**config.mk**
```make
export PLATFORM = ihp-sg13g2
export DESIGN_NAME = ball_game_ctrl
export DESIGN_NICKNAME = d
export VERILOG_FILES = /design/src/rtl/ball_game_ctrl.sv
export SDC_FILE = /design/constraint.sdc
export NUM_CORES = 1
export LEC_CHECK = 0
export ABC_AREA = 1
export BUFFER_PORTS_ARGS = -buffer_cell sg13g2_buf_2
export CAP_MARGIN = 20
export CORE_MARGIN = 20
export CORE_UTILIZATION = 53
export DETAILED_ROUTE_END_ITERATION = 10
export PLACE_DENSITY = 0.77
export SYNTH_ARGS = -nofsm -noshare
export SYNTH_HDL_FRONTEND = slang
export SYNTH_SLANG_ARGS = --single-unit
```
**constraint.sdc**
```tcl
create_clock -name iVGA_CLK -period 1.55 [get_ports iVGA_CLK]
set_input_delay 0.0775 -clock iVGA_CLK [delete_from_list [all_inputs] [get_ports iVGA_CLK]]
set_output_delay 0.0775 -clock iVGA_CLK [all_outputs]
set_load 0.05 [all_outputs]
```
**src/rtl/ball_game_ctrl.sv**
```systemverilog
// Rally sequencer for the single-ball game: serve/play/miss sequencing, crash
// vector generation for the ball mover, and score/lives bookkeeping.
module ball_game_ctrl #(
  parameter logic [9:0] X_MIN    = 10'd8,
  parameter logic [9:0] X_MAX    = 10'd632,
  parameter logic [9:0] Y_MIN    = 10'd8,
  parameter logic [9:0] Y_MAX    = 10'd472,
  parameter logic [9:0] BALL_SZ  = 10'd8,
  parameter logic [9:0] PAD_X    = 10'd16,
  parameter logic [9:0] PAD_H    = 10'd64,
  parameter logic [3:0] STEP_DIV = 4'd1,
  parameter logic [7:0] SERVE_FR = 8'd60,
  parameter logic [1:0] LIVES    = 2'd3
) (
  input  logic       iVGA_CLK,
  input  logic       iRST,
  input  logic       iFrame,
  input  logic       iStart,
  input  logic [9:0] iBall_x,
  input  logic [9:0] iBall_y,
  input  logic [9:0] iPad_y,
  output logic [3:0] oCrash,
  output logic       oStep,
  output logic       oServe,
  output logic [2:0] oState,
  output logic [7:0] oScore,
  output logic [1:0] oLives,
  output logic       oGame_over
);

  typedef enum logic [2:0] {
    ST_IDLE  = 3'd0,
    ST_SERVE = 3'd1,
    ST_PLAY  = 3'd2,
    ST_MISS  = 3'd3,
    ST_OVER  = 3'd4
  } state_t;

  state_t      state_q, state_d;
  logic [7:0]  serve_cnt_q, serve_cnt_d;
  logic [3:0]  step_cnt_q, step_cnt_d;
  logic [7:0]  score_q, score_d;
  logic [1:0]  lives_q, lives_d;
  logic [3:0]  crash_q, crash_d;
  logic        step_q, step_d;
  logic        serve_q, serve_d;
  logic        hit_prev_q, hit_prev_d;
  logic        game_over_q, game_over_d;

  logic [10:0] bx_end_s, by_end_s, pad_end_s;
  logic        up_s, down_s, right_s, hit_s, miss_s;

  // Geometry is evaluated in 11 bits so far-right/bottom positions never wrap.
  always_comb begin
    bx_end_s  = {1'b0, iBall_x} + {1'b0, BALL_SZ};
    by_end_s  = {1'b0, iBall_y} + {1'b0, BALL_SZ};
    pad_end_s = {1'b0, iPad_y} + {1'b0, PAD_H};
    up_s      = (iBall_y <= Y_MIN);
    down_s    = (by_end_s >= {1'b0, Y_MAX});
    right_s   = (bx_end_s >= {1'b0, X_MAX});
    hit_s     = (iBall_x <= PAD_X) && (by_end_s > {1'b0, iPad_y}) &&
                ({1'b0, iBall_y} < pad_end_s);
    miss_s    = (iBall_x <= X_MIN) && !hit_s;
  end

  // Next-state, counters and registered-output values.
  always_comb begin
    state_d     = state_q;
    serve_cnt_d = serve_cnt_q;
    step_cnt_d  = 4'd0;
    score_d     = score_q;
    lives_d     = lives_q;
    crash_d     = 4'b0000;
    step_d      = 1'b0;
    serve_d     = 1'b0;
    hit_prev_d  = 1'b0;

    case (state_q)
      ST_IDLE, ST_OVER: begin
        if (iStart) begin
          state_d     = ST_SERVE;
          score_d     = 8'd0;
          lives_d     = LIVES;
          serve_d     = 1'b1;
          serve_cnt_d = 8'd0;
        end else begin
          state_d     = state_q;
        end
      end

      ST_SERVE: begin
        if (iFrame) begin
          if (serve_cnt_q >= (SERVE_FR - 8'd1)) begin
            state_d     = ST_PLAY;
            serve_cnt_d = 8'd0;
          end else begin
            serve_cnt_d = serve_cnt_q + 8'd1;
          end
        end else begin
          serve_cnt_d = serve_cnt_q;
        end
      end

      ST_PLAY: begin
        // A miss suppresses the crash vector and scoring for its cycle.
        if (miss_s) begin
          state_d = ST_MISS;
        end else begin
          crash_d    = {hit_s, right_s, up_s, down_s};
          hit_prev_d = hit_s;
          if (hit_s && !hit_prev_q && (score_q != 8'd255)) begin
            score_d = score_q + 8'd1;
          end else begin
            score_d = score_q;
          end
          if (iFrame) begin
            if (step_cnt_q >= (STEP_DIV - 4'd1)) begin
              step_d     = 1'b1;
              step_cnt_d = 4'd0;
            end else begin
              step_cnt_d = step_cnt_q + 4'd1;
            end
          end else begin
            step_cnt_d = step_cnt_q;
          end
        end
      end

      ST_MISS: begin
        if (lives_q == 2'd0) begin
          lives_d = 2'd0;
        end else begin
          lives_d = lives_q - 2'd1;
        end
        if (lives_q <= 2'd1) begin
          state_d = ST_OVER;
        end else begin
          state_d     = ST_SERVE;
          serve_d     = 1'b1;
          serve_cnt_d = 8'd0;
        end
      end

      default: begin
        state_d = ST_IDLE;
      end
    endcase

    game_over_d = (state_d == ST_OVER);
  end

  // State and output registers.
  always_ff @(posedge iVGA_CLK or posedge iRST) begin
    if (iRST) begin
      state_q     <= ST_IDLE;
      serve_cnt_q <= 8'd0;
      step_cnt_q  <= 4'd0;
      score_q     <= 8'd0;
      lives_q     <= LIVES;
      crash_q     <= 4'b0000;
      step_q      <= 1'b0;
      serve_q     <= 1'b0;
      hit_prev_q  <= 1'b0;
      game_over_q <= 1'b0;
    end else begin
      state_q     <= state_d;
      serve_cnt_q <= serve_cnt_d;
      step_cnt_q  <= step_cnt_d;
      score_q     <= score_d;
      lives_q     <= lives_d;
      crash_q     <= crash_d;
      step_q      <= step_d;
      serve_q     <= serve_d;
      hit_prev_q  <= hit_prev_d;
      game_over_q <= game_over_d;
    end
  end

  assign oState     = state_q;
  assign oCrash     = crash_q;
  assign oStep      = step_q;
  assign oServe     = serve_q;
  assign oScore     = score_q;
  assign oLives     = lives_q;
  assign oGame_over = game_over_q;

endmodule
```
==> results by group, run 1 <==
Final layout
  • Share of cells above drive strength 1: between 20% and 30%
  • Most common cell after layout, fill and taps aside: nand2_1
  • # fillers: 316
  • Post-layout nets: between 300 and 400
  • Synthesis-to-finish area growth: 18.6%
  • Ant. Diodes: 0
  • Most frequent cells in the layout: 55 x nand2_1, 54 x buf_2, 43 x inv_1

Global routing
  • Final global-route overflow total: 0
  • Total track usage: 6.13%
  • First-pass GRT wire length: approximately 10 mm
  • Initial antenna violation count: 0
  • Number of global-route vias before repair: about 1.8k
  • Largest net degree at the start of global routing: 9

Synth
  • Syn Area/Cell: 12.0 sq um
  • Synthesized cell area: approximately 3200 sq um
  • Post-Syn Nets: 298
  • Post-synthesis xor/xnor area fraction: under 10%
  • Netlist cell types: 23
  • Compound-Gate Fraction of Synth Area: 9.71%
  • Yosys top cell by area: dfrbpq_1
  • Largest family of logic cells by synthesized area: simple AND/OR/NAND/NOR gates
  • Sequential element share of the synthesized area: 38.6%
  • Top cell type's share of synthesized area: roughly 39%
  • Yosys reg bits: 25
  • Mux cell area share after synthesis: 0%
  • Synth warn: 1
  • Mapped Cells: 264
  • Area contributors post-synth: dfrbpq_1 39%, nand2_1 13%, nor2_1 8.5%, inv_1 6.9%, nand3_1 5.4%
  • Ys flop type: dfrbpq_1
  • Synthesized-area fraction occupied by and/or/nand/nor cells: 38.8%

Clocking
  • Setup bufs post-CTS: 0
  • Clock Tree Root: buf_4
  • CTS tree: built
  • H-tree levels: 2
  • Worst-path clk slew: roughly 0.040 ns
  • Clock sinks: 25
  • Clk buf depth: 2
  • CTS Buf Count: 5
  • Clock latency on the worst-skew pair: between 0.15 and 0.2 ns
  • CTS hold repair buffers: 0
  • Cts repair resizes: 0

Critical path
  • Worst path arrival time: roughly 1.5 ns
  • Req. time, crit path: 1.63 ns
  • R2R setup slack: 0.15 ns
  • Worst reg2reg startpoint: oScore[1]$_DFFE_PP0P_
  • CP Class: register to register
  • Largest fanout on the critical path: 8
  • RR Endpoint: oScore[2]$_DFFE_PP0P_
  • CP endpoint kind: register
  • FF-to-FF path depth: 17
  • Critical path startpoint category: register

Detailed routing
  • DRT antenna net count: 0
  • DR vias/cell: roughly 5.2
  • Iter 0 DRT Violations: 47
  • # DRC: 0
  • Routed Wire Length: about 5.9 mm
  • Via count: around 1.7k
  • Routed wire length per instance: ~18 um
  • First-pass DRT Iterations: 4

Floorplan
  • Core Box Area: between 5000 and 6000 sq um
  • Cell row count: 19
  • Starting Density: a little under three fifths
  • Die Ht: between 100 and 150 um
  • Top Ports: 54
  • Die span in x: 117 um
  • Tapcells: 0
  • Die Area: 13800 sq um

Run
  • Max cap viols: 0

STA
  • Post-Route Skew: ~0.0022 ns
  • Final WS setup: between 0.1 and 0.15 ns
  • RSZ-0062 raised after global routing: no
  • Slew of the pin with the lowest slew margin: 0.239 ns
  • Setup Viol. Count Final: 0
  • Fin. Hold Viols: 0
  • Max-slew headroom: just over 90%
  • Setup TNS Final: 0 ns
  • Slew Viols, Final: 0
  • Max-fanout violation count: 0
  • Final Cycle Share: 90.3%
  • Minimum clock period after layout: 1.40 ns
  • Max frequency: about 700 MHz

Power
  • Reg power frac: 61.3%
  • Cell area power density: roughly 470 nW/um^2
  • Peak VDD IR: ~0.0032 V
  • Sw frac: between 20% and 30%
  • Internal Power: between 1 and 1.5 mW
  • LEAKAGE: 123 nW
  • Switch Pwr: about 450 uW
  • Combinational fraction of design power: approximately a quarter
  • Clock power share: about 15%

Worst hold path
  • Worst hold path type: primary input to register
  • Worst Hold Path EP: oCrash[2]$_DFF_PP0_
  • Hold_sp: iBall_x[9]
  • Hold Path Stages: 3

Place
  • Worst slack, placed: ~0.063 ns
  • GP Congestion: ~0.55
  • HPWL after DPL: roughly 5 mm
  • Number of port buffers: 53

Run status
  • Status: finished, final reports clean
==> how the worst max path moves through the flow <==
stage | startpoint | end | cells past startpoint
floorplan | oScore[0]$_DFFE_PP0P_ | oScore[0]$_DFFE_PP0P_ | 18
global placement | iBall_y[5] | oScore[3]$_DFFE_PP0P_ | 15
detailed placement | iBall_y[5] | oScore[5]$_DFFE_PP0P_ | 15
CTS | oScore[1]$_DFFE_PP0P_ | oScore[2]$_DFFE_PP0P_ | 17
global route | oScore[1]$_DFFE_PP0P_ | oScore[2]$_DFFE_PP0P_ | 17
finish | oScore[1]$_DFFE_PP0P_ | oScore[2]$_DFFE_PP0P_ | 17
==> synth_stat cells, types with 2 or more instances <==
cell type  count
nand2_1       55
inv_1         40
nor2_1        37
dfrbpq_1      25
nand3_1       19
nor3_1        18
a21oi_1       17
o21ai_1       11
nand2_2        9
xnor2_1        6
a22oi_1        5
inv_2          5
nand4_1        3
nor2b_1        3
buf_1          2
nand2b_1       2
==> routing by layer <==
layer	global-route usage (%)	wire length, um
Metal2	14.8	3070
Metal3	10.3	2750
Metal4	0	39
Metal5	0	0
==> power groups by stage <==
stage          combinational, mW  sequential (mW)  clock [mW]
6_report                   0.420             1.07       0.257
5_1_grt                    0.477             1.08       0.287
4_1_cts                    0.423             1.07       0.265
3_5_place_dp               0.421             1.09           0
3_3_place_gp               0.417             1.09           0
2_1_floorplan              0.284             1.10           0
==> per-stage QoR <==
stage	instance area (sq um)	hold WS, ns	utilization, %	power (mW)	cells
after global placement	3670	0.252	66.6	1.50	323
after detailed placement	3670	0.256	66.6	1.51	323
after CTS	3760	0.0485	68.2	1.76	331
after global routing	3760	0.0466	68.3	1.85	331
after floorplan	3170	0.168	-	1.38	264
final	3760	0.0543	68.3	1.75	331
==> state kept, by name, indices dropped and copies added, names as in the netlist <==
name / cells
oServe: 1
oScore: 8
oState: 2
oStep: 1
serve_cnt_q: 6
oLives: 2
oGame_over: 1
oCrash: 4
==> cells by family (layout without fill, tap and decap cells) <==
group           count (synthesis)  count (layout)
simple gates                  150             150
buf+inv                        49             116
compound gates                 33              33
flops                          25              25
xor+xnor                        7               7
==> area by class of cell <==
| type | instances | area, sq um | area share, % |
|---|---|---|---|
| flip-flops and latches | 25 | 1220 | 32.5 |
| clock buffers | 5 | 72.6 | 1.93 |
| inverters | 45 | 254 | 6.75 |
| repair buffers | 63 | 555 | 14.7 |
| multi-input cells | 190 | 1640 | 43.6 |
| clock inverters | 3 | 16.3 | 0.434 |
==> worst max-delay path, cell delays in order, from the launching register on <==
cell	delay [ns]
dfrbpq_1	0.18
nand2_1	0.07
inv_2	0.05
nand2_2	0.05
inv_2	0.04
nand2_1	0.06
inv_2	0.05
nand2_2	0.05
inv_2	0.04
nand2_2	0.06
nor2_1	0.06
inv_1	0.06
o21ai_1	0.13
nor2_1	0.06
nand3_1	0.07
buf_2	0.14
nand3_1	0.09
nand2_1	0.05
(Power assumes the default switching activity.)
==> run 2, diff against run 1 <==
--- a/config.mk
+++ b/config.mk
@@ -8,8 +8,10 @@
 export ABC_AREA = 1
 export BUFFER_PORTS_ARGS = -buffer_cell sg13g2_buf_2
 export CAP_MARGIN = 20
+export CELL_PAD_IN_SITES_DETAIL_PLACEMENT = 1
+export CELL_PAD_IN_SITES_GLOBAL_PLACEMENT = 1
 export CORE_MARGIN = 20
-export CORE_UTILIZATION = 53
+export CORE_UTILIZATION = 39
 export DETAILED_ROUTE_END_ITERATION = 10
 export PLACE_DENSITY = 0.77
 export SYNTH_ARGS = -nofsm -noshare
==> run 2 against run 1 <==
Net effect: wire length is 20% higher; clock power is 4% higher; combinational power is 5.0% higher; critical path depth stayed put; register-to-register slack worse by 0.03 ns; first-iteration DRC count is 49% higher; critical path type unchanged; critical endpoint is now oScore[7]$_DFFE_PP0P_; largest power group unchanged; highest routed layer unchanged.
==> results by group, run 2 (same netlist as run 1, synthesis figures left out) <==
Clocking
  • Clock Tree Root: buf_4
  • Clock latency on the worst-skew pair: 0.20 ns (about the same)
  • H-tree levels: 2 (unchanged)
  • Clock sinks: 25 (unchanged)
  • Clk buf depth: 2 (unchanged)
  • CTS tree: built
  • CTS Buf Count: 5 (unchanged)
  • Worst-path clk slew: 0.05 ns (about the same)

Final layout
  • # fillers: 619 (+96%)
  • Final Non-Filler Cells: 334 (+0.91%)
  • Final core occ: 48.9% (-19 points)
  • Ant. Diodes: 0 (unchanged)
  • Most common cell after layout, fill and taps aside: buf_2
  • Synthesis-to-finish area growth: 20.2%
  • Max reg flops: 8 (unchanged)
  • Post-layout nets: 367 (+0.82%)
  • Share of cells above drive strength 1: 24.3% (+1.6 points)
  • Most frequent cells in the layout: 54 x buf_2, 53 x nand2_1, 42 x inv_1

Global routing
  • Total track usage: 5.89% (-0.25 points)
  • Final global-route overflow total: 0 (unchanged)
  • Initial antenna violation count: 0 (unchanged)
  • Largest net degree at the start of global routing: 9 (unchanged)
  • First-pass GRT wire length: 11.5 mm (+18%)
  • Number of global-route vias before repair: 1926 (+9.2%)

Run
  • Max cap viols: 0 (unchanged)

STA
  • Max-fanout violation count: 0 (unchanged)
  • Post-Route Skew: 0.00340 ns (+0.00115 ns)
  • Final WS setup: 0.120 ns (-0.0300 ns)
  • Max frequency: 699 MHz (-2.1%)
  • Final Cycle Share: 92.3% (+1.9 points)
  • Slew Viols, Final: 0 (unchanged)
  • Setup Viol. Count Final: 0 (unchanged)
  • Max-slew headroom: 90.8% (+0.36 points)
  • Slew of the pin with the lowest slew margin: 0.230 ns (-0.00913 ns)
  • Fin. Hold Viols: 0 (unchanged)
  • Fin Hold WS: 0.0444 ns (-0.00989 ns)
  • Minimum clock period after layout: 1.43 ns (+0.0300 ns)

Floorplan
  • Tapcells: 0 (unchanged)
  • Die Area: 17000 sq um (+23%)
  • Starting Density: 40.7% (-17 points)
  • Die span in x: 130 um (+11%)
  • Core Box Area: 7800 sq um (+41%)
  • Die Ht: 130 um (+11%)
  • Top Ports: 54 (unchanged)
  • Cell row count: 23 (+4)

Critical path
  • Crit path from: oScore[1]$_DFFE_PP0P_
  • Worst path arrival time: 1.51 ns (+0.03 ns)
  • Req. time, crit path: 1.63 ns (about the same)
  • Largest fanout on the critical path: 8 (unchanged)
  • CP endpoint kind: register
  • Critical path startpoint category: register
  • CP Class: register to register
  • Worst reg2reg startpoint: oScore[1]$_DFFE_PP0P_

Power
  • Tot Pwr: 1.78 mW (+1.7%)
  • Peak VDD IR: 0.00403 V (+28%)
  • Cell area power density: 467 nW/um^2 (+0.43%)
  • LEAKAGE: 229 nW (+87%)

Run status
  • Status: finished, final reports clean

Detailed routing
  • Routed Wire Length: 7.02 mm (+20%)
  • Iter 0 DRT Violations: 70 (+49%)
  • Routed wire length per instance: 21.0 um (+19%)
  • DRT antenna net count: 0 (unchanged)
  • Via count: 1774 (+2.4%)
  • # DRC: 0 (unchanged)
  • DR vias/cell: 5.31 (+1.4%)
  • First-pass DRT Iterations: 4 (unchanged)

Place
  • Worst slack, placed: 0.0385 ns (-0.0250 ns)
  • GP Congestion: 0.545 (-0.48%)
  • HPWL after DPL: 5.92 mm (+18%)
  • Number of port buffers: 53 (unchanged)
  • DP Cell Count: 324 (+0.31%)

Worst hold path
  • Worst hold path type: primary input to register
  • Hold_sp: iBall_x[9]
[run 2: path summary, 6_finish.rpt]
kind,endpoint,slack [ns],cells after the start
max,oScore[7]$_DFFE_PP0P_,0.12,17
min,oCrash[2]$_DFF_PP0_,0.04,3
max reg2reg,oScore[7]$_DFFE_PP0P_,0.12,17
min reg2reg,serve_cnt_q[1]$_DFFE_PP0P_,0.31,2
max in group asynchronous,oServe$_DFF_PP0_,1.03,3
min in group asynchronous,oCrash[0]$_DFF_PP0_,0.24,2
[run 2: what timing repair did]
item	in CTS	in global routing
hold buffers	0	0
setup buffers	0	2
endpoints found under the setup margin	0	8
resized for setup	0	6
[run 2: power breakdown]
| group | total, mW | switching, mW | internal [mW] |
|---|---|---|---|
| logic | 0.441 | 0.287 | 0.154 |
| registers | 1.07 | 0.0452 | 1.03 |
| clock network | 0.268 | 0.143 | 0.125 |
[run 2: worst max-delay path, cell delays in order (launching register included)]
cell,delay (ns)
dfrbpq_1,0.19
nand2_1,0.06
inv_2,0.05
nand2_2,0.05
inv_2,0.04
nand2_1,0.06
inv_2,0.05
nand2_2,0.05
inv_2,0.05
nand2_2,0.07
nor2_2,0.06
inv_2,0.04
o21ai_1,0.14
nor2_1,0.06
nand3_1,0.07
buf_4,0.13
nand3_1,0.09
nand2_1,0.06
[run 2: layer usage]
metal | track usage, % | wire, um | up-vias
Metal4 | 0 | 88 | 0
Metal1 | - | - | 993
Metal3 | 9.05 | 3000 | 9
Metal5 | 0 | 0 | -
Metal2 | 15.3 | 3930 | 772
[run 2: per-stage QoR]
| step | setup TNS [ns] | instance area, sq um |
|---|---|---|
| floorplan | 0 | 3170 |
| global placement | 0 | 3680 |
| detailed placement | 0 | 3680 |
| CTS | 0 | 3770 |
| global route | -0.0130 | 3810 |
| finish | 0 | 3810 |
[run 2: final cells by class]
class	count	area, sq um	area share [%]
multi-input combinational	190	1650	43.3
sequential	25	1220	32.1
timing repair buffer	66	591	15.5
inverter	45	256	6.71
clock buffer	5	72.6	1.90
clock inverter	3	16.3	0.428
==> run 3, diff against run 2 <==
--- a/config.mk
+++ b/config.mk
@@ -13,6 +13,7 @@
 export CORE_MARGIN = 20
 export CORE_UTILIZATION = 39
 export DETAILED_ROUTE_END_ITERATION = 10
+export GPL_TIMING_DRIVEN = 0
 export PLACE_DENSITY = 0.77
 export SYNTH_ARGS = -nofsm -noshare
 export SYNTH_HDL_FRONTEND = slang
==> run 3 against run 2 <==
Net effect: die area unchanged; sequential share of layout area fell by 1.6 points; combinational power grew 3%; clock power increased by 3%; clock-buffer cell count unchanged; via count rose by 2.2%; power up 1.3%; fmax fell by 4.2%; critical endpoint is now oScore[0]$_DFFE_PP0P_.
==> results by group, run 3 (same netlist as run 1, synthesis figures left out) <==
Run status
  • Status: finished, final reports clean

Final layout
  • FF+latch area: 1230 sq um (+0.30%)
  • Ant. Diodes: 0 (unchanged)
  • Most common cell after layout, fill and taps aside: buf_2
  • Share of cells above drive strength 1: 28.0% (+3.7 points)
  • # fillers: 609 (-1.6%)
  • Final Non-Filler Cells: 350 (+4.8%)
  • Post-layout nets: 383 (+4.4%)
  • Max reg flops: 8 (unchanged)
  • Area of the multi-input gates: 1700 sq um (+2.7%)
  • Final instance area: 4030 sq um (+5.6%)
  • Final core occ: 51.6% (+2.7 points)
  • Synthesis-to-finish area growth: 26.9%
  • Most frequent cells in the layout: 55 x buf_2, 43 x nand2_1, 42 x inv_1

STA
  • Final Cycle Share: 96.4% (+4.1 points)
  • Max frequency: 670 MHz (-4.2%)
  • Setup Viol. Count Final: 0 (unchanged)
  • Post-Route Skew: 0.00570 ns (+0.00231 ns)
  • Slew of the pin with the lowest slew margin: 0.311 ns (+0.0803 ns)
  • Slew Viols, Final: 0 (unchanged)
  • Max-fanout violation count: 0 (unchanged)
  • RSZ-0062 raised after global routing: yes
  • Max-slew headroom: 87.6% (-3.2 points)
  • Fin Hold WS: 0.0404 ns (-0.00397 ns)
  • Minimum clock period after layout: 1.49 ns (+0.0634 ns)
  • Fin. Hold Viols: 0 (unchanged)

Global routing
  • Total track usage: 5.96% (+0.077 points)
  • Final global-route overflow total: 0 (unchanged)
  • First-pass GRT wire length: 11.6 mm (+0.94%)
  • Largest net degree at the start of global routing: 9 (unchanged)
  • Number of global-route vias before repair: 1897 (-1.5%)
  • Initial antenna violation count: 0 (unchanged)

Clocking
  • CTS Buf Count: 5 (unchanged)
  • H-tree levels: 2 (unchanged)
  • Clk buf depth: 2 (unchanged)
  • Worst-path clk slew: 0.05 ns (about the same)
  • Clock Tree Root: buf_4
  • Clock sinks: 25 (unchanged)
  • CTS tree: built
  • Clock latency on the worst-skew pair: 0.20 ns (about the same)

Place
  • HPWL after DPL: 5.98 mm (+1.1%)
  • DP Cell Count: 324 (unchanged)
  • Number of port buffers: 53 (unchanged)
  • Placement-stage cell area: 3710 sq um (+0.64%)
  • GP Congestion: 0.547 (+0.50%)

Critical path
  • CP Buf/Inv Count: 7 (+1)
  • Worst path arrival time: 1.58 ns (+0.07 ns)
  • CP Class: register to register
  • Largest fanout on the critical path: 7 (-1)
  • Crit-path slowest cell: dfrbpq_2
  • Peak per-stage delay on the critical path: 0.20 ns (about the same)
  • Most used cell, CP: nand2_2
  • CP top delay family: simple AND/OR/NAND/NOR gates
  • CP endpoint kind: register
  • Critical path cell sequence: nand2_2 -> inv_2 -> nand2_2 -> inv_4 -> nand2_2 -> inv_2 -> nand2_2 -> inv_2 -> nand2_2 -> nor2_2 -> inv_2 -> o21ai_1 -> nor2_1 -> nand3_1 -> buf_8 -> buf_4 -> nand3_1 -> nand2_2
  • Req. time, crit path: 1.63 ns (about the same)
  • Critical path startpoint category: register

Floorplan
  • Tapcells: 0 (unchanged)
  • Core Box Area: 7800 sq um (unchanged)
  • Die Ht: 130 um (unchanged)
  • Starting Density: 40.7% (unchanged)
  • Cell row count: 23 (unchanged)
  • Top Ports: 54 (unchanged)
  • Die Area: 17000 sq um (unchanged)
  • Die span in x: 130 um (unchanged)

Detailed routing
  • Via count: 1813 (+2.2%)
  • # DRC: 0 (unchanged)
  • DR vias/cell: 5.18 (-2.5%)
  • Routed wire length per instance: 21.5 um (+2.2%)
  • DRT antenna net count: 0 (unchanged)
  • Iter 0 DRT Violations: 65 (-7.1%)
  • First-pass DRT Iterations: 4 (unchanged)
  • Routed Wire Length: 7.51 mm (+7.1%)

Worst hold path
  • Worst hold path type: primary input to register

Power
  • LEAKAGE: 215 nW (-6.2%)
  • Peak VDD IR: 0.00637 V (+58%)
  • Tot Pwr: 1.80 mW (+1.3%)
  • Cell area power density: 448 nW/um^2 (-4.1%)

Run
  • Max cap viols: 0 (unchanged)
-- run 3: final cells by class --
class                   instances  share of cell area (%)
clock inverters                 3                   0.406
repair buffers                 79                    17.7
clock buffers                   5                    1.80
plain buffers                   3                   0.946
inverters                      45                    6.44
multi-input cells             190                    42.2
flip-flops and latches         25                    30.5
-- run 3: metrics by stage --
step / setup TNS, ns / setup WS, ns
floorplan: 0 / 0.0429
global placement: 0 / 0.0684
detailed placement: -1.43 / -0.186
CTS: 0 / 0.0100
global route: -0.397 / -0.0664
finish: 0 / 0.0565
-- run 3: worst paths after layout --
kind	end	startpoint	slack (ns)	depth (start not counted)
min in group asynchronous	oScore[4]$_DFFE_PP0P_	iRST	0.26	3
min	oStep$_DFF_PP0_	iFrame	0.04	2
max reg2reg	oScore[0]$_DFFE_PP0P_	oScore[0]$_DFFE_PP0P_	0.06	18
max in group asynchronous	serve_cnt_q[1]$_DFFE_PP0P_	iRST	0.74	5
min reg2reg	serve_cnt_q[5]$_DFFE_PP0P_	serve_cnt_q[5]$_DFFE_PP0P_	0.31	2
max	oScore[0]$_DFFE_PP0P_	oScore[0]$_DFFE_PP0P_	0.06	18
-- run 3: layer usage --
metal   routed length, um  vias to the layer above  share of wire, %  GRT usage [%]
Metal2               4500                      769                60           16.1
Metal5                  0                        -                 0              0
Metal4                 42                        0              0.56              0
Metal1                  -                     1031                 -              -
Metal3               2970                       13                40           8.70
-- run 3: worst register-to-register path, stage delays in order (launching register included) --
cell and delay [ns]:
dfrbpq_2 0.20, nand2_2 0.05, inv_2 0.04, nand2_2 0.07
inv_4 0.04, nand2_2 0.04, inv_2 0.04, nand2_2 0.05
inv_2 0.04, nand2_2 0.06, nor2_2 0.08, inv_2 0.04
o21ai_1 0.11, nor2_1 0.07, nand3_1 0.08, buf_8 0.09
buf_4 0.10, nand3_1 0.11, nand2_2 0.05
-- run 3: report_power, final --
group | total (mW) | internal, mW | switching (mW)
sequential | 1.07 | 1.03 | 0.0459
clock | 0.276 | 0.125 | 0.151
combinational | 0.455 | 0.163 | 0.291
-- run 3: timing repair --
item / CTS / global route
pin swaps: 2 / 7
hold buffers: 0 / 0
setup endpoints to repair: 8 / 8
gates cloned: 0 / 0
resized for setup: 14 / 12
setup buffers: 12 / 9
